## src/rtl/reg_scoreboard.sv

```systemverilog
// reg_scoreboard: register-file hazard controller for the instruction-decode stage.
//
// Tracks the destination registers of in-flight instructions with a small pending-write
// counter per register. Decode is held off while a source it reads is still pending, or while
// its destination counter is already full. Writeback releases one pending write per cycle.
// Register 0 is hard-wired zero and is never tracked.
//
// Optional feature (macro SCB_BYPASS_EN):
//   defined   - a source whose only pending write retires this cycle is not a hazard, so the
//               dependent instruction issues in the same cycle as the writeback (data forwarded).
//   undefined - no bypass; the dependent instruction issues the cycle after writeback.
//
// Ports:
//   clk, rst                  clock (rising edge), asynchronous active-high reset
//   id_valid / id_ready       decode handshake; issue = id_valid & id_ready
//   id_rs1, id_rs1_used       source 1 index and read enable
//   id_rs2, id_rs2_used       source 2 index and read enable
//   id_rd, id_rd_wen          destination index and write enable
//   wb_valid, wb_rd           writeback retiring a write to wb_rd
//   flush                     kill all in-flight tracking
//   stall_cnt                 saturating count of cycles decode was stalled
//   err_underflow             sticky: writeback to a register with no pending write
module reg_scoreboard #(
    parameter int unsigned NUM_REGS = 32,
    parameter int unsigned ADDR_W   = 5,
    parameter int unsigned CNT_W    = 2
) (
    input  logic              clk,
    input  logic              rst,
    input  logic              id_valid,
    output logic              id_ready,
    input  logic [ADDR_W-1:0] id_rs1,
    input  logic              id_rs1_used,
    input  logic [ADDR_W-1:0] id_rs2,
    input  logic              id_rs2_used,
    input  logic [ADDR_W-1:0] id_rd,
    input  logic              id_rd_wen,
    input  logic              wb_valid,
    input  logic [ADDR_W-1:0] wb_rd,
    input  logic              flush,
    output logic [31:0]       stall_cnt,
    output logic              err_underflow
);

    localparam logic [CNT_W-1:0] CMAX = '1;
    localparam logic [CNT_W-1:0] CONE = CNT_W'(1);

    logic [CNT_W-1:0] cnt_q [NUM_REGS];
    logic [CNT_W-1:0] cnt_d [NUM_REGS];
    logic [31:0]      stall_q, stall_d;
    logic             err_q, err_d;

    logic rs1_hz, rs2_hz, waw_full, issue;

    // A source is a hazard when it is read, non-zero and still has a pending write.
    always_comb begin
        rs1_hz = id_rs1_used && (id_rs1 != '0) && (cnt_q[id_rs1] != '0);
        rs2_hz = id_rs2_used && (id_rs2 != '0) && (cnt_q[id_rs2] != '0);
`ifdef SCB_BYPASS_EN
        // The last pending write retiring this cycle is forwarded, so it no longer blocks.
        if (cnt_q[id_rs1] == CONE && wb_valid && wb_rd == id_rs1) begin
            rs1_hz = 1'b0;
        end
        if (cnt_q[id_rs2] == CONE && wb_valid && wb_rd == id_rs2) begin
            rs2_hz = 1'b0;
        end
`endif
        waw_full = id_rd_wen && (id_rd != '0) && (cnt_q[id_rd] == CMAX);
        id_ready = !flush && !rs1_hz && !rs2_hz && !waw_full;
        issue    = id_valid && id_ready;
    end

    always_comb begin
        for (int r = 0; r < NUM_REGS; r++) begin
            logic inc_r;
            logic dec_r;
            inc_r    = 1'b0;
            dec_r    = 1'b0;
            cnt_d[r] = cnt_q[r];
            if (r != 0) begin
                if (flush) begin
                    cnt_d[r] = '0;
                end else begin
                    inc_r    = issue && id_rd_wen && (id_rd == ADDR_W'(r));
                    dec_r    = wb_valid && (wb_rd == ADDR_W'(r)) && (cnt_q[r] != '0);
                    cnt_d[r] = cnt_q[r] + {{(CNT_W-1){1'b0}}, inc_r}
                                        - {{(CNT_W-1){1'b0}}, dec_r};
                end
            end
        end
    end

    always_comb begin
        stall_d = stall_q;
        if (id_valid && !id_ready && !flush && stall_q != 32'hFFFF_FFFF) begin
            stall_d = stall_q + 32'd1;
        end
        // A writeback dropped by flush is not an error; one arriving after it is.
        err_d = err_q;
        if (wb_valid && wb_rd != '0 && cnt_q[wb_rd] == '0 && !flush) begin
            err_d = 1'b1;
        end
    end

    always_ff @(posedge clk or posedge rst) begin
        if (rst) begin
            for (int r = 0; r < NUM_REGS; r++) begin
                cnt_q[r] <= '0;
            end
            stall_q <= '0;
            err_q   <= 1'b0;
        end else begin
            for (int r = 0; r < NUM_REGS; r++) begin
                cnt_q[r] <= cnt_d[r];
            end
            stall_q <= stall_d;
            err_q   <= err_d;
        end
    end

    assign stall_cnt     = stall_q;
    assign err_underflow = err_q;

endmodule
```

## config.mk

```make
export PLATFORM = asap7
export DESIGN_NAME = reg_scoreboard
export DESIGN_NICKNAME = d
export VERILOG_FILES = /design/src/rtl/reg_scoreboard.sv
export SDC_FILE = /design/constraint.sdc
export NUM_CORES = 1
export LEC_CHECK = 0
export BUFFER_PORTS_ARGS = -buffer_cell BUFx2_ASAP7_75t_R
export CAP_MARGIN = 0
export CORE_ASPECT_RATIO = 1.75
export CORE_MARGIN = 1
export CORE_UTILIZATION = 50
export CORNER = BC
export CTS_CLUSTER_DIAMETER = 20
export DETAILED_ROUTE_END_ITERATION = 12
export GPL_ROUTABILITY_DRIVEN = 1
export PLACE_DENSITY_LB_ADDON = 0.3
export SYNTH_ARGS = -nofsm -noshare
export SYNTH_HDL_FRONTEND = slang
export SYNTH_SLANG_ARGS = --single-unit
export TNS_END_PERCENT = 20
```

## constraint.sdc

```tcl
# times in ps, capacitances in fF
create_clock -name clk -period 413 [get_ports clk]
set_input_delay 20.65 -clock clk [delete_from_list [all_inputs] [get_ports clk]]
set_output_delay 20.65 -clock clk [all_outputs]
set_load 2 [all_outputs]
```

* Word level (Yosys, flattened, before mapping)
Cells that the tools add are included.
Word-level totals: register bits after elaboration 95, input bits 28, output and inout port bits 34
Operators by class: $add $sub $neg 63, $lt $le $gt $ge 4, equality and inequality tests 64, muxes and demuxes 43, bitwise logic cells 4, reduce and logical (&&, ||, !) cells 153
Operators with widths (number):
- $eq A5 B5 Y1 const B | 32
- $logic_and A1 B1 Y1 | 110
- $eq A5 B4 Y1 const B | 16
- $mux W2 | 39
- $reduce_bool A2 Y1 | 33
- $add A2 B1 Y2 | 31
- $sub A2 B1 Y2 | 31
- $bmux W2 S5 | 4
- $eq A5 B3 Y1 const B | 8
- $add A32 B1 Y32 const B | 1
- $ne A32 B32 Y1 const B | 1
- $ge A6 B6 Y1 const B | 4
- $not A5 Y6 | 4
- $eq A5 B2 Y1 const B | 4
- $reduce_bool A5 Y1 | 4
- $eq A5 B1 Y1 const B | 2
- $logic_not A1 Y1 | 5
- $eq A2 B2 Y1 const B | 1
- $logic_not A2 Y1 | 1

* Depth between registers and ports, before layout
Gate-level depths: netlist (run 1).
depth in word-level cells 16, depth in mapped cells 13, gate-level depth less buffers 8

* Worst setup path after synthesis (run 1)
Ideal clock, no wire load.
path kind register to register, from register stall_q[0], in the netlist stall_cnt[0], to register stall_q[26], in the netlist stall_cnt[26], library setup time 14.7 ps, data arrival time 311.9 ps, data required time 398.3 ps, slack 86.4 ps, cell stages (with the launch flop) 13, buffers on the path 4, period minus slack after synthesis 326.6 ps, cells stage by stage DFFASRHQNx1 -> OR5x2 -> OR5x1 -> BUFx3 -> OR5x1 -> BUFx3 -> OR3x2 -> NOR2x2 -> BUFx6f -> BUFx12f -> OR4x1 -> AO21x1 -> OA21x2
Between the ends: cells in the longest elaborated chain, start to end 2, elaborated cells on any way between the ends 3, those cells by class add/sub (1); eq/ne (1); reduce/logical (1)
RTL lines:
- start: declaration | RTL line 50 | logic [31:0] stall_q, stall_d;
- start signal: assignment | RTL line 116 | stall_q <= stall_d;
- branches (longest 2 deep; another with $add A32 B1 Y32)
Parallel ways; which one is timed is not known. A chain may end at the register's enable or synchronous reset.

* Worst setup path in the final report (run 1)
from register cnt_q[8] (netlist name), to output id_ready
Between the ends: cells in the longest elaborated chain, start to end 9, elaborated cells on any way between the ends 21, those cells by class eq/ne (1); mux (9); reduce/logical (11)
RTL lines:
- start: declaration | RTL line 48 | logic [CNT_W-1:0] cnt_q [NUM_REGS];
- start signal: indexed assignment | RTL line 114 | cnt_q[r] <= cnt_d[r];
- $bmux W2 S5 | RTL line 57 | rs1_hz = id_rs1_used && (id_rs1 != '0) && (cnt_q[id_rs1] != '0);
- $mux W2 (not written as such) (2 in series) | RTL line 57
- $reduce_bool A2 Y1 | RTL line 57
- $logic_and A1 B1 Y1 | RTL line 57
- $logic_not A1 Y1 | RTL line 69 | id_ready = !flush && !rs1_hz && !rs2_hz && !waw_full;
- $logic_and A1 B1 Y1 (2 in series) | RTL line 69
- $logic_and A1 B1 Y1 * | RTL line 69
- end: declaration | RTL line 31 | output logic id_ready,
Every way passes the cells marked *; elsewhere a longest branch is shown, timed or not. The select of a mux whose other input is x is not followed.

==> flow_summary.yaml, run 1 <==
run_status:
  status: "complete, no violations"
layout:
  regArea_um2: 36.0
  fin_nets: 1154
  n_antenna_cell: 0
  fillers: 1468
  multi_input_area_um2: 83.2
  layout_commonest_cell: "INVx1"
  final_cell_mix: "104 x INVx1, 95 x DFFASRHQNx1, 95 x TIEHIx1"
  final_area_um2: 142
  syn_to_final_growth_pct: 8.06
  final_cells: 1289
  drive_gt1_frac: 0.307
global_routing:
  grt_pass1_vias: 9314
  grt_overflow_total: 0
  grt_max_degree: 96
  track_usage: 0.121
  grt_pass1_wl_um: 5020
sta:
  whs_ps: 8.49
  fin_setup_tns_ps: 0
  hold_viol: 0
  fin_crit_sh: 0.945
  rsz0062_at_grt: "false"
  slew_headroom: 0.331
  min_period_ps: 390
  max_freq_ghz: 2.56
  setup_viol: 0
  skew_ps: 3.67
  tightest_slew_ps: 214
  finalMaxSlewViolations: 0
power:
  p_int_uw: 471
  ir_worst_vdd_mv: 2.14
  switching_share: 0.383
  pwr_density_cell_nw_per_um2: 5400
  p_seq_frac: 0.335
  power_frac_comb: 0.296
  power.switching_uw: 293
  p_leak_nw: 76.3
  clkPwrFrac: 0.369
clocking:
  h-tree-depth: 3
  cts_setup_buffers: 0
  clockBufferDepth: 2
  numCtsBuffers: 9
  cts_num_sinks: 95
  cts-root-buf: "BUFx8"
  clk_latency_ps: 45
  cts_tree: "done"
  clk_pin_slew_worst_paths_ps: 14
synthesis:
  post-synth-top-area-cell: "DFFASRHQNx1"
  synth_ff_type: "DFFASRHQNx1"
  async_flop_share: 1.00
  ys_warn_count: 1
  synth.top_cell.area_share: 0.275
  synthTopCellsByArea: "DFFASRHQNx1 27%, XNOR2x2 5.9%, NAND2x1 5.6%"
  yosysSeqAreaShare: 0.275
  avgSynthCellArea_um2: 0.127
  synthesis.instances: 1034
  yosysUniqueCellTypes: 43
  ys_ff_latch: 95
  synth_area_um2: 131
placed_design:
  port-buffer-count: 61
  dp.cells: 1272
  dpl.hpwl_um: 2460
  gp_congestion: 0.647
  placed_area_um2: 139
drt:
  firstDrtPassIters: 4
  antenna_left: 0
  drt-initial-drc-count: 309
  vias_per_cell: 8.06
  vias: 10383
  routed_wl_um: 3290
  wire_per_inst_um: 2.55
  remaining_drc_errors: 0
worst_setup_path:
  critPathLaunchType: "flip-flop"
  crit_arrival_ps: 370
  cp_cell_sequence: "NAND2x1, OA211x2, OA33x2, AND4x1, AND3x1, NOR2x1, BUFx6f, AND2x2, BUFx2"
  cp_max_fo: 42
  reg2reg_depth: 8
  slowest_delay_ps: 69
  crit_type: "flip-flop to output pin"
  end_kind: "output pin"
  required_ps: 392
  crit_slowest_cell: "DFFASRHQNx1"
run:
  cap_viol_max_count: 0
worst_hold_path:
  hp-class: "input pin to asynchronous set/reset pin"
floorplanning:
  die_w_um: 14.2
  dieHeight_um: 23.4
  die-area_um2: 333
  start_util: 0.503
  num_io_pins: 62
  row_count: 79
  core_area_um2: 260
## area by class of cell
cell class | count | area share
Multi-Input combinational cell | 741 | 0.588
Sequential cell | 95 | 0.254
Timing Repair Buffer | 79 | 0.0453
Inverter | 105 | 0.0326
Tap cell | 158 | 0.0326
Tie cell | 95 | 0.0294
Clock buffer | 13 | 0.0162
Clock inverter | 3 | 0.00185
## synth_stat cells (all sizes together), types with 9 or more instances
library cell and number:
OAI21 9, AND4 23, AO21 55, DFFASRHQN 95, OR3 39, OR2 21
INV 105, NAND3 19, OR4 58, BUF 92, OA211 49, OR5 19
OA21 68, AOI21 23, AND3 63, NOR3 30, XNOR2 48, NAND2 84
AOI211 30, AND2 38, NOR2 19
## final timing paths
check	start	endpoint	slack [ps]
min reg2reg	stall_cnt[27]	stall_cnt[27]	45
max	cnt_q[8]	id_ready	23
max reg2reg	stall_cnt[1]	stall_cnt[21]	52
max in group asynchronous	rst	cnt_q[16]	335
min	rst	stall_cnt[31]	8
min in group clk	wb_valid	err_underflow	12
## what timing repair did
action / CTS / global route
hold buffers: 0 / 1
resized for setup: 0 / 0
endpoints found under the hold margin: 0 / 1
## through the flow
stage                     power [mW]  utilization  worst slack (ps)
after CTS                      0.764        0.543              39.9
after detailed placement       0.485        0.534              61.0
after floorplan                0.438            -              86.4
final                          0.764        0.544              22.8
after global placement         0.483        0.534              63.6
after global routing           0.786        0.544              20.5
## routing by layer
metal	global-route usage	up-vias	wire, um
M1	-	3795	-
M2	0.231	5775	980
M3	0.274	692	1830
M4	0.0224	121	276
M5	0.0560	0	202
M6	0	0	0
M7	0	-	0
## power groups by stage
stage / logic [mW] / clock network (mW) / registers (mW)
3_3_place_gp: 0.223 / 0 / 0.261
6_report: 0.226 / 0.282 / 0.256
4_1_cts: 0.224 / 0.284 / 0.256
2_1_floorplan: 0.180 / 0 / 0.258
5_1_grt: 0.234 / 0.295 / 0.257
3_5_place_dp: 0.224 / 0 / 0.261
## state kept, by name (all words and copies together) (netlist names)
register,count
cnt_q,62
err_underflow,1
stall_cnt,32
## worst max-delay path: cells and delay by family, from the launching register on
| family | cells | cell delay (ps) |
|---|---|---|
| buffers and inverters | 2 | 41 |
| DFF | 1 | 69 |
| and+or+nand+nor | 5 | 152 |
| AOI/OAI and AO/OA | 2 | 40 |
## cells by family after synthesis
kind of cell / Yosys count / synth area share
AO/OA/AOI/OAI: 277 / 0.256
XOR/XNOR: 50 / 0.0612
buffers and inverters: 197 / 0.0897
flip-flops: 95 / 0.275
other: 1 / 0.000334
AND/OR/NAND/NOR: 414 / 0.318
(Power assumes the default switching activity.)
==> run 2, diff against run 1 <==
--- a/config.mk
+++ b/config.mk
@@ -15,4 +15,5 @@
 export DETAILED_ROUTE_END_ITERATION = 12
 export GPL_ROUTABILITY_DRIVEN = 1
+export HOLD_SLACK_MARGIN = 8.0
 export PLACE_DENSITY_LB_ADDON = 0.3
 export SYNTH_ARGS = -nofsm -noshare
==> constraint.sdc (replaced) <==
# times in ps, capacitances in fF
create_clock -name clk -period 413 [get_ports clk]
set_input_delay 61.95 -clock clk [delete_from_list [all_inputs] [get_ports clk]]
set_output_delay 61.95 -clock clk [all_outputs]
set_load 2 [all_outputs]
==> flow_summary.yaml, run 2 (synthesis results as in run 1) <==
run_status:
  status: "complete, no violations"
layout:
  top_register: "cnt_q"
  fin_nets: 1153
  layout_commonest_cell: "INVx1"
  final_cell_mix: "104 x INVx1, 95 x DFFASRHQNx1, 95 x TIEHIx1"
  syn_to_final_growth_pct: 7.74
  drive_gt1_frac: 0.306
  largest_reg_flops: 62
  n_antenna_cell: 0
  final_area_um2: 141
floorplanning:
  die-area_um2: 333
  die_w_um: 14.2
  start_util: 0.503
  row_count: 79
  dieHeight_um: 23.4
  core_area_um2: 260
  num_io_pins: 62
sta:
  min_period_ps: 379
  finalMaxSlewViolations: 0
  fin_crit_sh: 0.919
  setup_viol: 0
  max_freq_ghz: 2.64
  fin_setup_tns_ps: 0
  hold_viol: 0
  tightest_slew_ps: 159
  whs_ps: 44.0
  rsz0062_at_grt: "false"
  slew_headroom: 0.502
  skew_ps: 3.44
clocking:
  clk_pin_slew_worst_paths_ps: 14
  h-tree-depth: 3
  cts_resized: 0
  holdBufCountCts: 0
  cts_setup_buffers: 0
  numCtsBuffers: 9
  clockBufferDepth: 2
  cts_tree: "done"
  cts-root-buf: "BUFx8"
  cts_num_sinks: 95
  clk_latency_ps: 45
worst_setup_path:
  r2r-end: "stall_cnt[7]"
  cp_max_fo: 17
  reg2reg_depth: 8
  cp-endpoint: "id_ready"
  cp-startpoint: "cnt_q[8]"
  crit_type: "flip-flop to output pin"
  crit_arrival_ps: 317
  r2r_slack_ps: 44
  rr_startpoint: "stall_cnt[0]"
  end_kind: "output pin"
  critPathLaunchType: "flip-flop"
  required_ps: 351
global_routing:
  grt_max_degree: 52
  grt_pass1_wl_um: 4990
  track_usage: 0.120
  grt_overflow_total: 0
  grt_pass1_vias: 9346
placed_design:
  placed_area_um2: 139
  port-buffer-count: 61
  gp_congestion: 0.639
  dpl.hpwl_um: 2490
power:
  pwr_density_cell_nw_per_um2: 5200
  ir_worst_vdd_mv: 1.94
  p_leak_nw: 75.8
drt:
  drt-initial-drc-count: 303
  firstDrtPassIters: 4
  routed_wl_um: 3280
  antenna_left: 0
  wire_per_inst_um: 2.55
  vias: 10360
  vias_per_cell: 8.04
  remaining_drc_errors: 0
worst_hold_path:
  hp-class: "flip-flop to flip-flop"
run:
  cap_viol_max_count: 0
run 2: cell count changes in the layout (fill, tap and decap cells not counted), sizes merged:
cell | before | now
INV | 108 | 111
BUF | 92 | 88
run 2: per-layer routing:
metal	GRT usage	wire length (um)	vias to the layer above
M7	0	0	-
M6	0	0	0
M5	0.0557	185	0
M4	0.0161	255	98
M3	0.277	1830	660
M2	0.230	1010	5809
M1	-	-	3793
run 2: worst min-delay path by stage:
| stage | start | cells past startpoint | endpoint | slack (ps) |
|---|---|---|---|---|
| after floorplan | stall_cnt[27] | 1 | stall_cnt[27] | 42 |
| after global placement | stall_cnt[27] | 1 | stall_cnt[27] | 43 |
| after detailed placement | stall_cnt[27] | 1 | stall_cnt[27] | 43 |
| after CTS | stall_cnt[27] | 1 | stall_cnt[27] | 44 |
| after global routing | stall_cnt[27] | 1 | stall_cnt[27] | 45 |
| final | stall_cnt[27] | 1 | stall_cnt[27] | 44 |
run 2: layout make-up:
class	instances	area, um^2
well taps	158	4.61
clock buffers	10	1.75
repair buffers	78	6.28
clock inverters	6	0.510
fillers	1433	119
flip-flops and latches	95	36.0
tie cells	95	4.16
inverters	105	4.61
multi-input cells	741	83.2
run 2: worst max-delay path, cell delays in order (launching register included):
cell and delay (ps):
DFFASRHQNx1 70, NAND2x1 20, OA211x2 22, OA33x2 18
AND4x1 22, AND3x1 53, NOR2x1 24, AND2x2 23
BUFx2 16
run 2: power by group:
part           internal (mW)  total (mW)  switching (mW)
logic                 0.0843       0.223           0.138
registers              0.236       0.256          0.0205
clock network          0.119       0.255           0.136
total                  0.439       0.734           0.295
run 2: through the flow:
stage / power, mW / util / instances / setup WS, ps
after CTS: 0.736 / 0.542 / 1288 / 36.2
final: 0.734 / 0.542 / 1288 / 33.7
after detailed placement: 0.483 / 0.533 / 1272 / 41.7
after global placement: 0.482 / 0.533 / 1272 / 42.9
after floorplan: 0.438 / - / 1128 / 62.9
after global routing: 0.758 / 0.542 / 1288 / 26.5
==> run 3, diff against run 2 <==
Settings changed: CORE_MARGIN 1 to not set.
Clock period 413 ps to 360 ps, I/O delays scaled along.
==> flow_summary.yaml, run 3 (synthesis results as in run 1) <==
drt:
  wl_m2_um: 976
  wl_m3_um: 1960
  drt-initial-drc-count: 276
  remaining_drc_errors: 0
  vias_per_cell: 8.04
  vias: 10459
  wire_per_inst_um: 2.62
  routed_wl_um: 3400
  antenna_left: 0
  firstDrtPassIters: 4
  m4_length_um: 311
layout:
  n_antenna_cell: 0
  fillers: 1475
  final_area_um2: 142
  fin_nets: 1166
  syn_to_final_growth_pct: 8.67
  final_cell_mix: "104 x INVx1, 95 x DFFASRHQNx1, 95 x TIEHIx1"
  largest_reg_flops: 62
  layout_commonest_cell: "INVx1"
  top_register: "cnt_q"
  drive_gt1_frac: 0.314
worst_setup_path:
  cpMostUsedCell: "OR5x1"
  rr_startpoint: "stall_cnt[2]"
  r2r_slack_ps: 9
  slowest_delay_ps: 51
  crit_arrival_ps: 382
  r2r-end: "stall_cnt[19]"
  crit_type: "flip-flop to flip-flop"
  cp_cell_sequence: "OR5x2, OR5x1, OR5x1, OR3x2, NOR2x2, OR5x1, AO21x1, XNOR2x2"
  cp-endpoint: "stall_cnt[19]"
  required_ps: 391
  cp-startpoint: "stall_cnt[2]"
  end_kind: "flip-flop"
  reg2reg_depth: 8
  critPathLaunchType: "flip-flop"
  crit_slowest_cell: "OR5x1"
  cp_max_fo: 29
placed_design:
  gp_congestion: 0.628
  port-buffer-count: 61
  placed_area_um2: 140
  dpl.hpwl_um: 2570
floorplanning:
  num_io_pins: 62
  die_w_um: 14.2
  die-area_um2: 333
  dieHeight_um: 23.4
  row_count: 79
  start_util: 0.503
  core_area_um2: 260
sta:
  max_freq_ghz: 2.85
  whs_ps: 36.3
  fin_crit_sh: 0.976
  skew_ps: 4.49
  fin_setup_tns_ps: 0
  rsz0062_at_grt: "false"
  hold_viol: 0
  min_period_ps: 351
  slew_headroom: 0.335
  finalMaxSlewViolations: 0
  tightest_slew_ps: 213
  setup_viol: 0
clocking:
  cts_resized: 0
  cts-root-buf: "BUFx8"
  cts_tree: "done"
  numCtsBuffers: 9
  h-tree-depth: 3
  cts_num_sinks: 95
  cts_setup_buffers: 0
  clockBufferDepth: 2
  holdBufCountCts: 0
  clk_pin_slew_worst_paths_ps: 16
  clk_latency_ps: 45
global_routing:
  grt_pass1_vias: 9521
  grt_max_degree: 51
  track_usage: 0.124
  grt_pass1_wl_um: 5120
  grt_overflow_total: 0
power:
  pwr_density_cell_nw_per_um2: 6020
  ir_worst_vdd_mv: 2.45
  p_leak_nw: 77.0
worst_hold_path:
  hp-class: "input pin to asynchronous set/reset pin"
run_status:
  status: "complete, no violations"
run:
  cap_viol_max_count: 0
-- run 3: changes by cell type in the layout (fill, tap and decap cells not counted), sizes merged --
cell | previous run | this run
BUF | 88 | 101
-- run 3: power breakdown --
part | switching, mW | internal (mW) | total (mW)
sequential | 0.0174 | 0.270 | 0.288
combinational | 0.169 | 0.104 | 0.273
clock | 0.160 | 0.137 | 0.297
-- run 3: routing by layer --
layer | share of wire | GRT usage | up-vias
M1 | - | - | 3819
M2 | 0.29 | 0.230 | 5879
M3 | 0.58 | 0.294 | 651
M4 | 0.091 | 0.0232 | 110
M5 | 0.045 | 0.0449 | 0
M6 | 0 | 0 | 0
M7 | 0 | 0 | -
-- run 3: cell type report --
class | instances | area, um^2 | area share
Tie cell | 95 | 4.16 | 0.0292
Inverter | 105 | 4.61 | 0.0324
Tap cell | 158 | 4.61 | 0.0324
Timing Repair Buffer | 91 | 7.48 | 0.0526
Clock inverter | 6 | 0.539 | 0.00379
Clock buffer | 10 | 1.75 | 0.0123
Sequential cell | 95 | 36.0 | 0.253
Multi-Input combinational cell | 741 | 83.2 | 0.584
-- run 3: critical path: cells and delay by family (launching register included) --
family                    cells  cell delay (ps)
AOI/OAI and AO/OA             1               15
xor gates and xnor gates      1               22
DFF                           1               49
and+or+nand+nor               6              239
-- run 3: per-stage QoR --
step	total power, mW	std cells	setup WS, ps	utilization
floorplan	0.502	1128	25.8	-
global placement	0.564	1285	18.2	0.538
detailed placement	0.565	1285	16.2	0.538
CTS	0.858	1301	15.2	0.547
global route	0.884	1301	3.02	0.547
finish	0.857	1301	8.63	0.547
-- run 3: worst min-delay path by stage --
stage / start / cells past startpoint / endpoint / slack [ps]
2_1_floorplan: stall_cnt[27] / 1 / stall_cnt[27] / 42
4_1_cts: flush / 4 / cnt_q[45] / 40
3_3_place_gp: stall_cnt[27] / 1 / stall_cnt[27] / 45
5_1_grt: rst / 2 / stall_cnt[29] / 36
3_5_place_dp: stall_cnt[17] / 1 / stall_cnt[17] / 45
6_report: rst / 2 / stall_cnt[29] / 36
